File: src/rtl/meteor_scheduler.sv
// rtl/meteor_scheduler.sv - meteor spawn/move/retire scheduler with lives and hit handling
module meteor_scheduler #(
  parameter int SPAWN_PERIOD  = 60,
  parameter int LIVES_INIT    = 3,
  parameter int INVULN_FRAMES = 120,
  parameter int Y_LIMIT       = 480
) (
  input  logic        frame_clk,
  input  logic        Reset,
  input  logic        start,
  input  logic        ball_die,
  output logic [9:0]  enemy_x     [4],
  output logic [9:0]  enemy_y     [4],
  output logic [9:0]  enemy_size  [4],
  output logic        enemy_alive [4],
  output logic [1:0]  game_state,
  output logic [1:0]  lives,
  output logic [15:0] score,
  output logic        ball_reset
);

  typedef enum logic [1:0] {IDLE = 2'd0, PLAY = 2'd1, HIT = 2'd2, OVER = 2'd3} state_t;

  state_t      state_q;
  logic [15:0] lfsr_q;
  logic [9:0]  x_q     [4];
  logic [9:0]  y_q     [4];
  logic [9:0]  size_q  [4];
  logic [1:0]  speed_q [4];   // holds speed-1 so the 1..4 range fits in two bits
  logic [3:0]  alive_q;
  logic [1:0]  lives_q;
  logic [15:0] score_q;
  logic        ball_reset_q;
  logic [15:0] spawn_cnt_q;
  logic [15:0] invuln_q;

  logic [15:0] lfsr_d;
  logic [9:0]  spawn_x;
  logic        spawn_now;
  logic        hit_now;
  logic [3:0]  spawn_onehot;
  logic [10:0] y_next [4];
  logic [3:0]  retire;
  logic [2:0]  n_retire;
  logic [16:0] score_sum;

  always_comb begin
    lfsr_d       = {lfsr_q[14:0], lfsr_q[15] ^ lfsr_q[13] ^ lfsr_q[12] ^ lfsr_q[10]};
    spawn_x      = (lfsr_q[9:0] >= 10'd600) ? (lfsr_q[9:0] - 10'd512) : lfsr_q[9:0];
    spawn_now    = (spawn_cnt_q == 16'(SPAWN_PERIOD - 1));
    hit_now      = ball_die && (invuln_q == 16'd0);
    spawn_onehot = 4'b0000;
    n_retire     = 3'd0;
    // Scan downward so the lowest free index wins.
    for (int i = 3; i >= 0; i--) begin
      if (!alive_q[i]) spawn_onehot = 4'b0001 << i;
    end
    for (int i = 0; i < 4; i++) begin
      y_next[i] = {1'b0, y_q[i]} + {9'b0, speed_q[i]} + 11'd1;
      retire[i] = alive_q[i] && (y_next[i] >= 11'(Y_LIMIT));
      n_retire  = n_retire + {2'b0, retire[i]};
    end
    score_sum = {1'b0, score_q} + {14'b0, n_retire};
  end

  always_ff @(posedge frame_clk or posedge Reset) begin
    if (Reset) begin
      state_q      <= IDLE;
      lfsr_q       <= 16'hACE1;
      alive_q      <= 4'b0000;
      lives_q      <= 2'd0;
      score_q      <= 16'd0;
      ball_reset_q <= 1'b0;
      spawn_cnt_q  <= 16'd0;
      invuln_q     <= 16'd0;
      for (int i = 0; i < 4; i++) begin
        x_q[i]     <= 10'd0;
        y_q[i]     <= 10'd0;
        size_q[i]  <= 10'd0;
        speed_q[i] <= 2'd0;
      end
    end else begin
      lfsr_q       <= lfsr_d;
      ball_reset_q <= 1'b0;
      case (state_q)
        IDLE, OVER: begin
          if (start) begin
            state_q      <= PLAY;
            lives_q      <= 2'(LIVES_INIT);
            score_q      <= 16'd0;
            spawn_cnt_q  <= 16'd0;
            invuln_q     <= 16'd0;
            alive_q      <= 4'b0000;
            ball_reset_q <= 1'b1;
          end
        end
        PLAY: begin
          if (hit_now) begin
            lives_q <= lives_q - 2'd1;
            if (lives_q == 2'd1) begin
              state_q <= OVER;
            end else begin
              state_q      <= HIT;
              alive_q      <= 4'b0000;
              ball_reset_q <= 1'b1;
              invuln_q     <= 16'(INVULN_FRAMES);
              spawn_cnt_q  <= 16'd0;
            end
          end else begin
            if (invuln_q != 16'd0) invuln_q <= invuln_q - 16'd1;
            spawn_cnt_q <= spawn_now ? 16'd0 : spawn_cnt_q + 16'd1;
            score_q     <= score_sum[16] ? 16'hFFFF : score_sum[15:0];
            for (int i = 0; i < 4; i++) begin
              if (alive_q[i]) begin
                if (retire[i]) alive_q[i] <= 1'b0;
                else           y_q[i]     <= y_next[i][9:0];
              end else if (spawn_now && spawn_onehot[i]) begin
                alive_q[i] <= 1'b1;
                y_q[i]     <= 10'd0;
                x_q[i]     <= spawn_x;
                size_q[i]  <= 10'd16 + {5'b0, lfsr_q[11:10], 3'b000};
                speed_q[i] <= lfsr_q[13:12];
              end
            end
          end
        end
        HIT: state_q <= PLAY;
        default: state_q <= IDLE;
      endcase
    end
  end

  always_comb begin
    for (int i = 0; i < 4; i++) begin
      enemy_x[i]     = x_q[i];
      enemy_y[i]     = y_q[i];
      enemy_size[i]  = size_q[i];
      enemy_alive[i] = alive_q[i];
    end
  end

  assign game_state = state_q;
  assign lives      = lives_q;
  assign score      = score_q;
  assign ball_reset = ball_reset_q;

endmodule

File: config.mk
export PLATFORM = ihp-sg13g2
export DESIGN_NAME = meteor_scheduler
export DESIGN_NICKNAME = d
export VERILOG_FILES = /design/src/rtl/meteor_scheduler.sv
export SDC_FILE = /design/constraint.sdc
export NUM_CORES = 1
export LEC_CHECK = 0
export ABC_AREA = 1
export BUFFER_PORTS_ARGS = -buffer_cell sg13g2_buf_2
export CAP_MARGIN = 20
export CELL_PAD_IN_SITES_DETAIL_PLACEMENT = 1
export CELL_PAD_IN_SITES_GLOBAL_PLACEMENT = 2
export CORE_MARGIN = 22
export CORE_UTILIZATION = 33
export DETAILED_ROUTE_END_ITERATION = 12
export MAX_ROUTING_LAYER = Metal4
export PLACE_DENSITY_LB_ADDON = 0.15
export SLEW_MARGIN = 40
export SYNTH_ARGS = -nofsm -noshare
export SYNTH_HDL_FRONTEND = slang
export SYNTH_SLANG_ARGS = --single-unit
File: constraint.sdc
create_clock -name frame_clk -period 3.95 [get_ports frame_clk]
set_input_delay 0.79 -clock frame_clk [delete_from_list [all_inputs] [get_ports frame_clk]]
set_output_delay 0.79 -clock frame_clk [all_outputs]
set_load 0.01 [all_outputs]
==> impl_metrics.tcl, run 1 <==
set metrics [dict create \
    clk_latency_ps 380 \
    placed_area_mm2 0.0161 \
    clockBufferDepth 3 \
    hold_class "reg -> reg" \
    grt_usage 0.0911 \
    synth_warnings 1 \
    tap_cells 0 \
    synth_cell_type_count 37 \
    layout-drive-gt1-share 0.208 \
    rows 55 \
    die_h_um 256 \
    wl_per_cell_um 28.0 \
    initial_core_util 0.337 \
    yosysSeqAreaShare 0.570 \
    mostFrequentLayoutCell "dfrbpq_1" \
    grt_pass1_vias 7173 \
    synth_area_mm2 0.0149 \
    routed_wl_um 32100 \
    io_pins 149 \
    holdWs_ps 211 \
    avgSynthCellArea_um2 16.0 \
    drv_fanout 1 \
    antenna_found_initial 0 \
    period_needed_ps 3380 \
    routabilityCongestion 0.655 \
    fillCellCount 3111 \
    dp.final_hpwl_um 24800 \
    synth-seq-cells 173 \
    diodes 0 \
    clockRootBuffer "buf_8" \
    drt_iter0_markers 211 \
    nets 1141 \
    failed_checks "max-fanout violations" \
    final_cell_mix "dfrbpq_1 (173), nand2_1 (154), inv_1 (132)" \
    firstDrtPassIters 4 \
    wl_metal3_um 14800 \
    min_period_over_period 0.855 \
    drt-metal2-wl_um 17400 \
    viasPerCell 5.59 \
    setup_viol_count_final 0 \
    setup-tns-final_ps 0 \
    core_mm2 0.0441 \
    fin_cells 1148 \
    cts_tree "done" \
    htreeDepth 5 \
    port_buffers 120 \
    postSynthCellCount 932 \
    grt_setup_unrepaired "false" \
    crit_path_end_kind "flop" \
    holdBufCountCts 0 \
    max-vdd-ir-drop_mv 5.28 \
    dp.cells 1084 \
    cts_sinks 173 \
    syn_to_final_growth_pct 19.0 \
    maxCapViolCount 0 \
    crit_fanout 6 \
    grt_max_degree 17 \
    worstMarginPinSlew_ps 315 \
    final_core_util 0.401 \
    status "complete, but fails checks" \
    required_ps 4200 \
    yosys.area.top_type "dfrbpq_1" \
    crit_arrival_ps 3630 \
    clk_pin_slew_ps 30 \
    vias 6415 \
    final_hold_viol_count 0 \
    netlist_top_cells_area "dfrbpq_1 (57%), o21ai_1 (7.7%), nand2_1 (7.5%)" \
    die_x_um 256 \
    power_density_mw_per_mm2 234 \
    place_ws_ps 402 \
    finalInstanceArea_mm2 0.0177 \
    postRouteAntennaNets 0 \
    leakagePower_nw 1650 \
    grt-ovfl-total 0 \
    grt_first_pass_wirelength_um 49900 \
    fin_ws_ps 572 \
    slew_viol_final 0 \
    fmax_mhz 296 \
    cts-buffers-inserted 49 \
    die_area_mm2 0.0657 \
    dr_wl_metal4_um 2 \
    yosys.area.top_type_share 0.570 \
    slew_headroom 0.874 \
    total_power_mw 4.14 \
    finClkSkew_ps 11.7 \
    drc 0 \
    worst-setup-path-type "reg -> reg" \
    cp-start-kind "flop" \
]
-- state kept, by name, indices dropped and copies added, names as in the netlist --
| register | flops |
|---|---|
| speed_q | 8 |
| ball_reset | 1 |
| enemy_x | 40 |
| alive_q | 4 |
| lives | 2 |
| enemy_y | 40 |
| invuln_q | 16 |
| game_state | 2 |
| enemy_size | 12 |
| score | 16 |
| lfsr_q | 16 |
| spawn_cnt_q | 16 |
-- logic make-up after synthesis --
kind of cell | share of synthesized area
xor+xnor | 0.0224
compound gates | 0.108
flops | 0.570
other cells | 0.000488
simple gates | 0.216
mux | 0.00366
buf+inv | 0.0799
-- timing repair --
action                                  4_1_cts  5_1_grt
setup buffers                                 0        2
endpoints found under the setup margin        0       10
gates resized for setup                       0        0
-- area by class of cell --
type | instances | area, um^2 | share of cell area
Timing Repair Buffer | 183 | 1550 | 0.0876
Inverter | 124 | 688 | 0.0389
Clock buffer | 49 | 1500 | 0.0850
Clock inverter | 13 | 70.8 | 0.00400
Sequential cell | 173 | 8480 | 0.479
Multi-Input combinational cell | 578 | 5210 | 0.294
Tie cell | 28 | 203 | 0.0115
-- report_power, final --
| group | internal, mW | total, mW | switching [mW] |
|---|---|---|---|
| clock | 1.21 | 1.80 | 0.586 |
| sequential | 2.30 | 2.30 | 0 |
| combinational | 0.00503 | 0.0370 | 0.0318 |
| total | 3.52 | 4.14 | 0.618 |
-- synthesized netlist by cell type, drive strengths merged --
cell,number
tielo,1
nand3b,3
or3,1
nand3,27
and3,1
nor2,84
nor3,21
nor4,2
a21o,3
a21oi,40
or2,2
dfrbpq,173
xnor2,16
inv,124
nor2b,16
and2,3
o21ai,127
nand4,11
buf,55
dlygate4sd2,1
nand2,192
xor2,7
a22oi,3
nand2b,16
mux2,3
-- worst paths after layout --
kind	slack [ps]	start	to	cells past startpoint
worst max register to register	570	enemy_y[30]	score[4]	25
min in group asynchronous	940	Reset	lfsr_q[3]	3
worst max-delay path	570	enemy_y[30]	score[4]	25
max in group asynchronous	2160	Reset	invuln_q[6]	6
worst min-delay path	210	lfsr_q[1]	lfsr_q[2]	0
worst min register to register	210	lfsr_q[1]	lfsr_q[2]	0
-- routing by layer --
layer,global-route usage,share of wire
Metal4,0,0.000062
Metal3,0.109,0.46
Metal2,0.159,0.54
Metal5,-,0
-- worst max-delay path, cell delays in order (launching register included) --
cell and delay [ps]:
dfrbpq_1 220, nor2_2 70, o21ai_1 160, nand4_1 270
nor3_2 190, inv_2 70, nand2b_2 40, nand3_1 160
nand2_2 80, nand2_2 60, inv_1 40, a21oi_1 50
xnor2_1 130, nor2b_2 140, nor2b_2 50, nor3_2 130
nand4_1 260, nor3_2 200, nand4_1 150, buf_2 120
nor3_2 110, nand3_1 230, buf_1 200, nand2_2 50
nand2_2 50, nand2_2 30
Note: power is estimated with default switching activity, not from simulation.
==> run 2, diff against run 1 <==
--- a/config.mk
+++ b/config.mk
@@ -8,7 +8,7 @@
 export ABC_AREA = 1
 export BUFFER_PORTS_ARGS = -buffer_cell sg13g2_buf_2
 export CAP_MARGIN = 20
-export CELL_PAD_IN_SITES_DETAIL_PLACEMENT = 1
+export CELL_PAD_IN_SITES_DETAIL_PLACEMENT = 2
 export CELL_PAD_IN_SITES_GLOBAL_PLACEMENT = 2
 export CORE_MARGIN = 22
 export CORE_UTILIZATION = 33
==> run 2 against run 1 <==
Effect of this change:
- the run still ends with max-fanout violations unresolved
- clock skew shrank 6.3 ps
- critical endpoint is now score[3]
- worst setup slack worse by 140 ps
- register-to-register slack worse by 140 ps
- sequential cell count unchanged
==> impl_metrics.tcl, run 2 (synthesis gave the netlist of run 1 again) <==
set metrics [dict create \
    status "complete, but fails checks" \
    failed_checks "max-fanout violations" \
    cts-buffers-inserted 49 \
    initial_core_util 0.337 \
    die_x_um 256 \
    crit_family "simple AND/OR/NAND/NOR gates" \
    drv_fanout 1 \
    p_int_mw 3.52 \
    grt.busiest_layer "Metal2" \
    layout-drive-gt1-share 0.208 \
    drc 0 \
    die_h_um 256 \
    drt_iter0_markers 210 \
    worstMarginPinSlew_ps 317 \
    seqPwrFrac 0.556 \
    antenna_found_initial 0 \
    diodes 0 \
    mostFrequentLayoutCell "dfrbpq_1" \
    core_mm2 0.0441 \
    clockRootBuffer "buf_8" \
    io_pins 149 \
    grt_first_pass_wirelength_um 51600 \
    final_cell_mix "dfrbpq_1 (173), nand2_1 (154), inv_1 (132)" \
    setup_viol_count_final 0 \
    maxCapViolCount 0 \
    hold_class "reg -> reg" \
    use_metal4 0 \
    slowest_delay_ps 290 \
    clockBufferDepth 3 \
    slew_viol_final 0 \
    clk_pin_slew_ps 30 \
    cts_sinks 173 \
    firstDrtPassIters 4 \
    crit_chain "nor2_2, o21ai_1, nand4_1, nor3_2, inv_2, nand2b_2, nand3_1, nand3_1, nand3_1, a21oi_1, a21oi_2, nor2b_2, nor2b_2, nor3_2, nand4_1, nor3_2, nand4_1, buf_2, nor3_2, nand3_1, buf_1, nand2_2, nand2_2, nand2_2" \
    syn_to_final_growth_pct 19.0 \
    power_density_mw_per_mm2 234 \
    swShare 0.149 \
    total_power_mw 4.14 \
    vias 6506 \
    required_ps 4200 \
    die_area_mm2 0.0657 \
    metal3_usage 0.110 \
    cp-start-kind "flop" \
    cts_tree "done" \
    final_core_util 0.401 \
    holdWs_ps 213 \
    routed_wl_um 33800 \
    grt_setup_unrepaired "false" \
    dp.final_hpwl_um 26000 \
    gr-usage-metal2 0.167 \
    tap_cells 0 \
    rows 55 \
    clk_latency_ps 370 \
    fillCellCount 2989 \
    crit_arrival_ps 3770 \
    finClkSkew_ps 5.40 \
    setup-tns-final_ps 0 \
    fmax_mhz 284 \
    grt-ovfl-total 0 \
    port_buffers 120 \
    grt_max_degree 17 \
    postRouteAntennaNets 0 \
    power_frac_comb 0.009 \
    crit_fanout 6 \
    p_switching_mw 0.618 \
    crit_path_end_kind "flop" \
    htreeDepth 5 \
    grt_usage 0.0941 \
    nets 1142 \
    grt_pass1_vias 7408 \
    slew_headroom 0.873 \
    leakagePower_nw 1720 \
    period_needed_ps 3520 \
    slowest_stage "nand4_1" \
    max-vdd-ir-drop_mv 3.70 \
    routabilityCongestion 0.655 \
    final_hold_viol_count 0 \
    min_period_over_period 0.890 \
    post_cts_resize_count 0 \
    wl_per_cell_um 29.4 \
    worst-setup-path-type "reg -> reg" \
    crit_buf_inv 3 \
    pwr-share-clk 0.434 \
    viasPerCell 5.66 \
]
## run 2: cell count changes in the layout (fill, tap and decap cells not counted), sizes merged
cell | previous run | this run
buf | 232 | 233
## run 2: final timing paths
| check | from | to | slack [ps] | depth (start not counted) |
|---|---|---|---|---|
| max | enemy_y[30] | score[3] | 430 | 24 |
| min | lfsr_q[2] | lfsr_q[3] | 210 | 0 |
| max reg2reg | enemy_y[30] | score[3] | 430 | 24 |
| min reg2reg | lfsr_q[2] | lfsr_q[3] | 210 | 0 |
| max in group asynchronous | Reset | invuln_q[6] | 2160 | 6 |
| min in group asynchronous | Reset | lfsr_q[4] | 950 | 3 |
## run 2: stage by stage
step                worst slack [ps]  cells  cell area, um^2
floorplan                       12.2    959            15100
global placement                 550   1084            16100
detailed placement               368   1084            16100
CTS                              330   1146            17700
global route                    52.8   1149            17700
finish                           433   1149            17700
## run 2: area by class of cell
cell class | count | area, um^2 | share of cell area
flip-flops and latches | 173 | 8480 | 0.479
multi-input cells | 578 | 5210 | 0.294
inverters | 124 | 688 | 0.0388
repair buffers | 184 | 1560 | 0.0880
clock buffers | 49 | 1500 | 0.0849
clock inverters | 13 | 70.8 | 0.00400
tie cells | 28 | 203 | 0.0115
## run 2: worst reg2reg max path, stage delays in order (launching register included)
cell	delay, ps
dfrbpq_1	220
nor2_2	70
o21ai_1	170
nand4_1	290
nor3_2	190
inv_2	70
nand2b_2	40
nand3_1	150
nand3_1	100
nand3_1	130
a21oi_1	150
a21oi_2	70
nor2b_2	60
nor2b_2	50
nor3_2	130
nand4_1	270
nor3_2	210
nand4_1	160
buf_2	120
nor3_2	120
nand3_1	270
buf_1	230
nand2_2	60
nand2_2	50
nand2_2	30
## run 2: what timing repair did
item                                    CTS  global route
setup buffers                             0             3
hold buffers                              0             0
endpoints found under the setup margin    0            10
## run 2: power by group through the flow
stage | Clock (mW) | Sequential [mW] | Combinational, mW
floorplan | 0 | 2.34 | 0.0268
global placement | 0 | 2.32 | 0.0367
detailed placement | 0 | 2.32 | 0.0368
CTS | 1.83 | 2.30 | 0.0369
global route | 1.90 | 2.30 | 0.0426
finish | 1.80 | 2.30 | 0.0376
## run 2: layer usage
metal | vias up | wire length, um
Metal2 | 3017 | 18600
Metal4 | 0 | 34
Metal1 | 3479 | -
Metal3 | 10 | 15200
Metal5 | - | 0
==> run 3, diff against run 2 <==
--- a/config.mk
+++ b/config.mk
@@ -11,7 +11,8 @@
 export CELL_PAD_IN_SITES_DETAIL_PLACEMENT = 2
 export CELL_PAD_IN_SITES_GLOBAL_PLACEMENT = 2
 export CORE_MARGIN = 22
-export CORE_UTILIZATION = 33
+export CORE_UTILIZATION = 34
+export CTS_BUF_LIST = sg13g2_buf_4
 export DETAILED_ROUTE_END_ITERATION = 12
 export MAX_ROUTING_LAYER = Metal4
 export PLACE_DENSITY_LB_ADDON = 0.15
==> run 3 against run 2 <==
Effect of this change:
- the flow still finishes with violations (max-fanout violations)
- clock power decreased by 50%
- critical path depth decreased by 1
- register-to-register slack improved by 40 ps
- non-clock buffer count increased by 1
- first-iteration DRC count increased by 3.8%
- critical path type unchanged
- critical endpoint is now score[11]
- largest cell class unchanged
==> impl_metrics.tcl, run 3 (synthesis gave the netlist of run 1 again) <==
set metrics [dict create \
    die_h_um 253 \
    antenna_found_initial 0 \
    core_mm2 0.0434 \
    period_needed_ps 3480 \
    mostFrequentLayoutCell "dfrbpq_1" \
    drt_iter0_markers 218 \
    worst-setup-path-type "reg -> reg" \
    io_pins 149 \
    multi_input_area_mm2 0.00521 \
    failed_checks "max-fanout violations" \
    drt-metal2-wl_um 18300 \
    power_frac_comb 0.011 \
    p_int_mw 2.76 \
    maxCapViolCount 0 \
    vias 6441 \
    rows 55 \
    slowest_stage "nand4_1" \
    diodes 0 \
    viasPerCell 5.60 \
    post_cts_resize_count 0 \
    cts_sinks 173 \
    slew_headroom 0.837 \
    clockRootBuffer "buf_4" \
    die_x_um 253 \
    hold_class "reg -> reg" \
    slowest_delay_ps 320 \
    initial_core_util 0.343 \
    crit_chain "xor2_1, nor2b_2, nand2b_2, nand4_1, nand3b_1, nor2_2, inv_2, nand2b_2, nand3_1, o21ai_1, a21oi_2, nor2b_2, nor2b_2, nor3_2, nand4_1, nor3_2, nand4_1, nor3_2, nand3_1, buf_1, nand2_1, nand2_1, nand2_1" \
    finClkSkew_ps 8.92 \
    wl_metal3_um 14800 \
    final_cell_mix "dfrbpq_1 (173), nand2_1 (154), inv_1 (132)" \
    grt_first_pass_wirelength_um 51500 \
    total_power_mw 3.24 \
    setup-tns-final_ps 0 \
    routed_wl_um 33200 \
    cts-buffers-inserted 49 \
    dp.final_hpwl_um 26200 \
    htreeDepth 5 \
    crit_path_end_kind "flop" \
    seqPwrFrac 0.708 \
    leakagePower_nw 1700 \
    clk_latency_ps 390 \
    postRouteAntennaNets 0 \
    layout-drive-gt1-share 0.207 \
    cp-start-kind "flop" \
    routabilityCongestion 0.661 \
    fmax_mhz 287 \
    cts_setup_buffers 0 \
    port_buffers 120 \
    clk_pin_slew_ps 50 \
    final_hold_viol_count 0 \
    die_area_mm2 0.0641 \
    nets 1143 \
    final_core_util 0.390 \
    drc 0 \
    fillCellCount 2979 \
    swShare 0.147 \
    required_ps 4220 \
    slew_viol_final 0 \
    setup_viol_count_final 0 \
    pwr-share-clk 0.281 \
    p_switching_mw 0.476 \
    min_period_over_period 0.881 \
    grt_max_degree 17 \
    max-vdd-ir-drop_mv 5.58 \
    crit_family "simple AND/OR/NAND/NOR gates" \
    power_density_mw_per_mm2 191 \
    dr_wl_metal4_um 117 \
    drv_fanout 1 \
    crit_buf_inv 2 \
    syn_to_final_growth_pct 13.7 \
    cts_tree "done" \
    firstDrtPassIters 4 \
    status "complete, but fails checks" \
    clockBufferDepth 3 \
    grt_usage 0.0953 \
    holdBufCountCts 0 \
    crit_fanout 7 \
    seqCellArea_mm2 0.00848 \
    crit_arrival_ps 3750 \
    grt-ovfl-total 0 \
    tap_cells 0 \
    grt_pass1_vias 7334 \
    worstMarginPinSlew_ps 408 \
    wl_per_cell_um 28.9 \
    grt_setup_unrepaired "false" \
]
run 3: cell types whose count changed in the layout (fill, tap and decap cells not counted):
| cell | before | now |
|---|---|---|
| buf_16 | 16 | 0 |
| buf_1 | 61 | 63 |
| buf_8 | 33 | 0 |
| buf_2 | 123 | 122 |
| buf_4 | 0 | 49 |
run 3: path summary, 6_finish.rpt:
kind | from | end | slack, ps | depth (start not counted)
worst max-delay path | enemy_y[21] | score[11] | 470 | 23
worst min-delay path | lfsr_q[1] | lfsr_q[2] | 210 | 0
worst max register to register | enemy_y[21] | score[11] | 470 | 23
worst min register to register | lfsr_q[1] | lfsr_q[2] | 210 | 0
max in group asynchronous | Reset | enemy_y[13] | 2250 | 6
min in group asynchronous | Reset | enemy_size[25] | 940 | 3
run 3: layout make-up:
type | instances | area share
clock buffer | 49 | 0.0420
multi-input combinational | 578 | 0.308
tie | 28 | 0.0120
inverter | 124 | 0.0406
sequential | 173 | 0.501
timing repair buffer | 185 | 0.0924
clock inverter | 13 | 0.00418
run 3: metrics by stage:
stage / setup slack (ps) / hold slack (ps) / instances / instance area, um^2
after global routing: 28.7 / 217 / 1150 / 16900
after CTS: 441 / 213 / 1150 / 16900
after detailed placement: 480 / 204 / 1088 / 16100
after floorplan: 12.2 / 193 / 959 / 15100
after global placement: 670 / 196 / 1088 / 16100
final: 471 / 211 / 1150 / 16900
run 3: routing by layer:
metal,part of all wire,global-route usage,vias to the layer above
Metal2,0.55,0.174,2941
Metal5,0,-,-
Metal1,-,-,3486
Metal4,0.0035,0,0
Metal3,0.45,0.109,14
run 3: power groups by stage:
stage | clock [mW] | combinational [mW] | sequential (mW)
floorplan | 0 | 0.0268 | 2.34
global placement | 0 | 0.0362 | 2.32
detailed placement | 0 | 0.0366 | 2.32
CTS | 0.941 | 0.0367 | 2.29
global route | 1.02 | 0.0422 | 2.29
finish | 0.909 | 0.0371 | 2.29
run 3: worst register-to-register path, stage by stage (launching register included):
cell	delay [ps]
dfrbpq_1	220
xor2_1	140
nor2b_2	130
nand2b_2	100
nand4_1	190
nand3b_1	210
nor2_2	100
inv_2	50
nand2b_2	30
nand3_1	90
o21ai_1	280
a21oi_2	150
nor2b_2	70
nor2b_2	60
nor3_2	120
nand4_1	260
nor3_2	200
nand4_1	320
nor3_2	170
nand3_1	120
buf_1	200
nand2_1	60
nand2_1	60
nand2_1	40
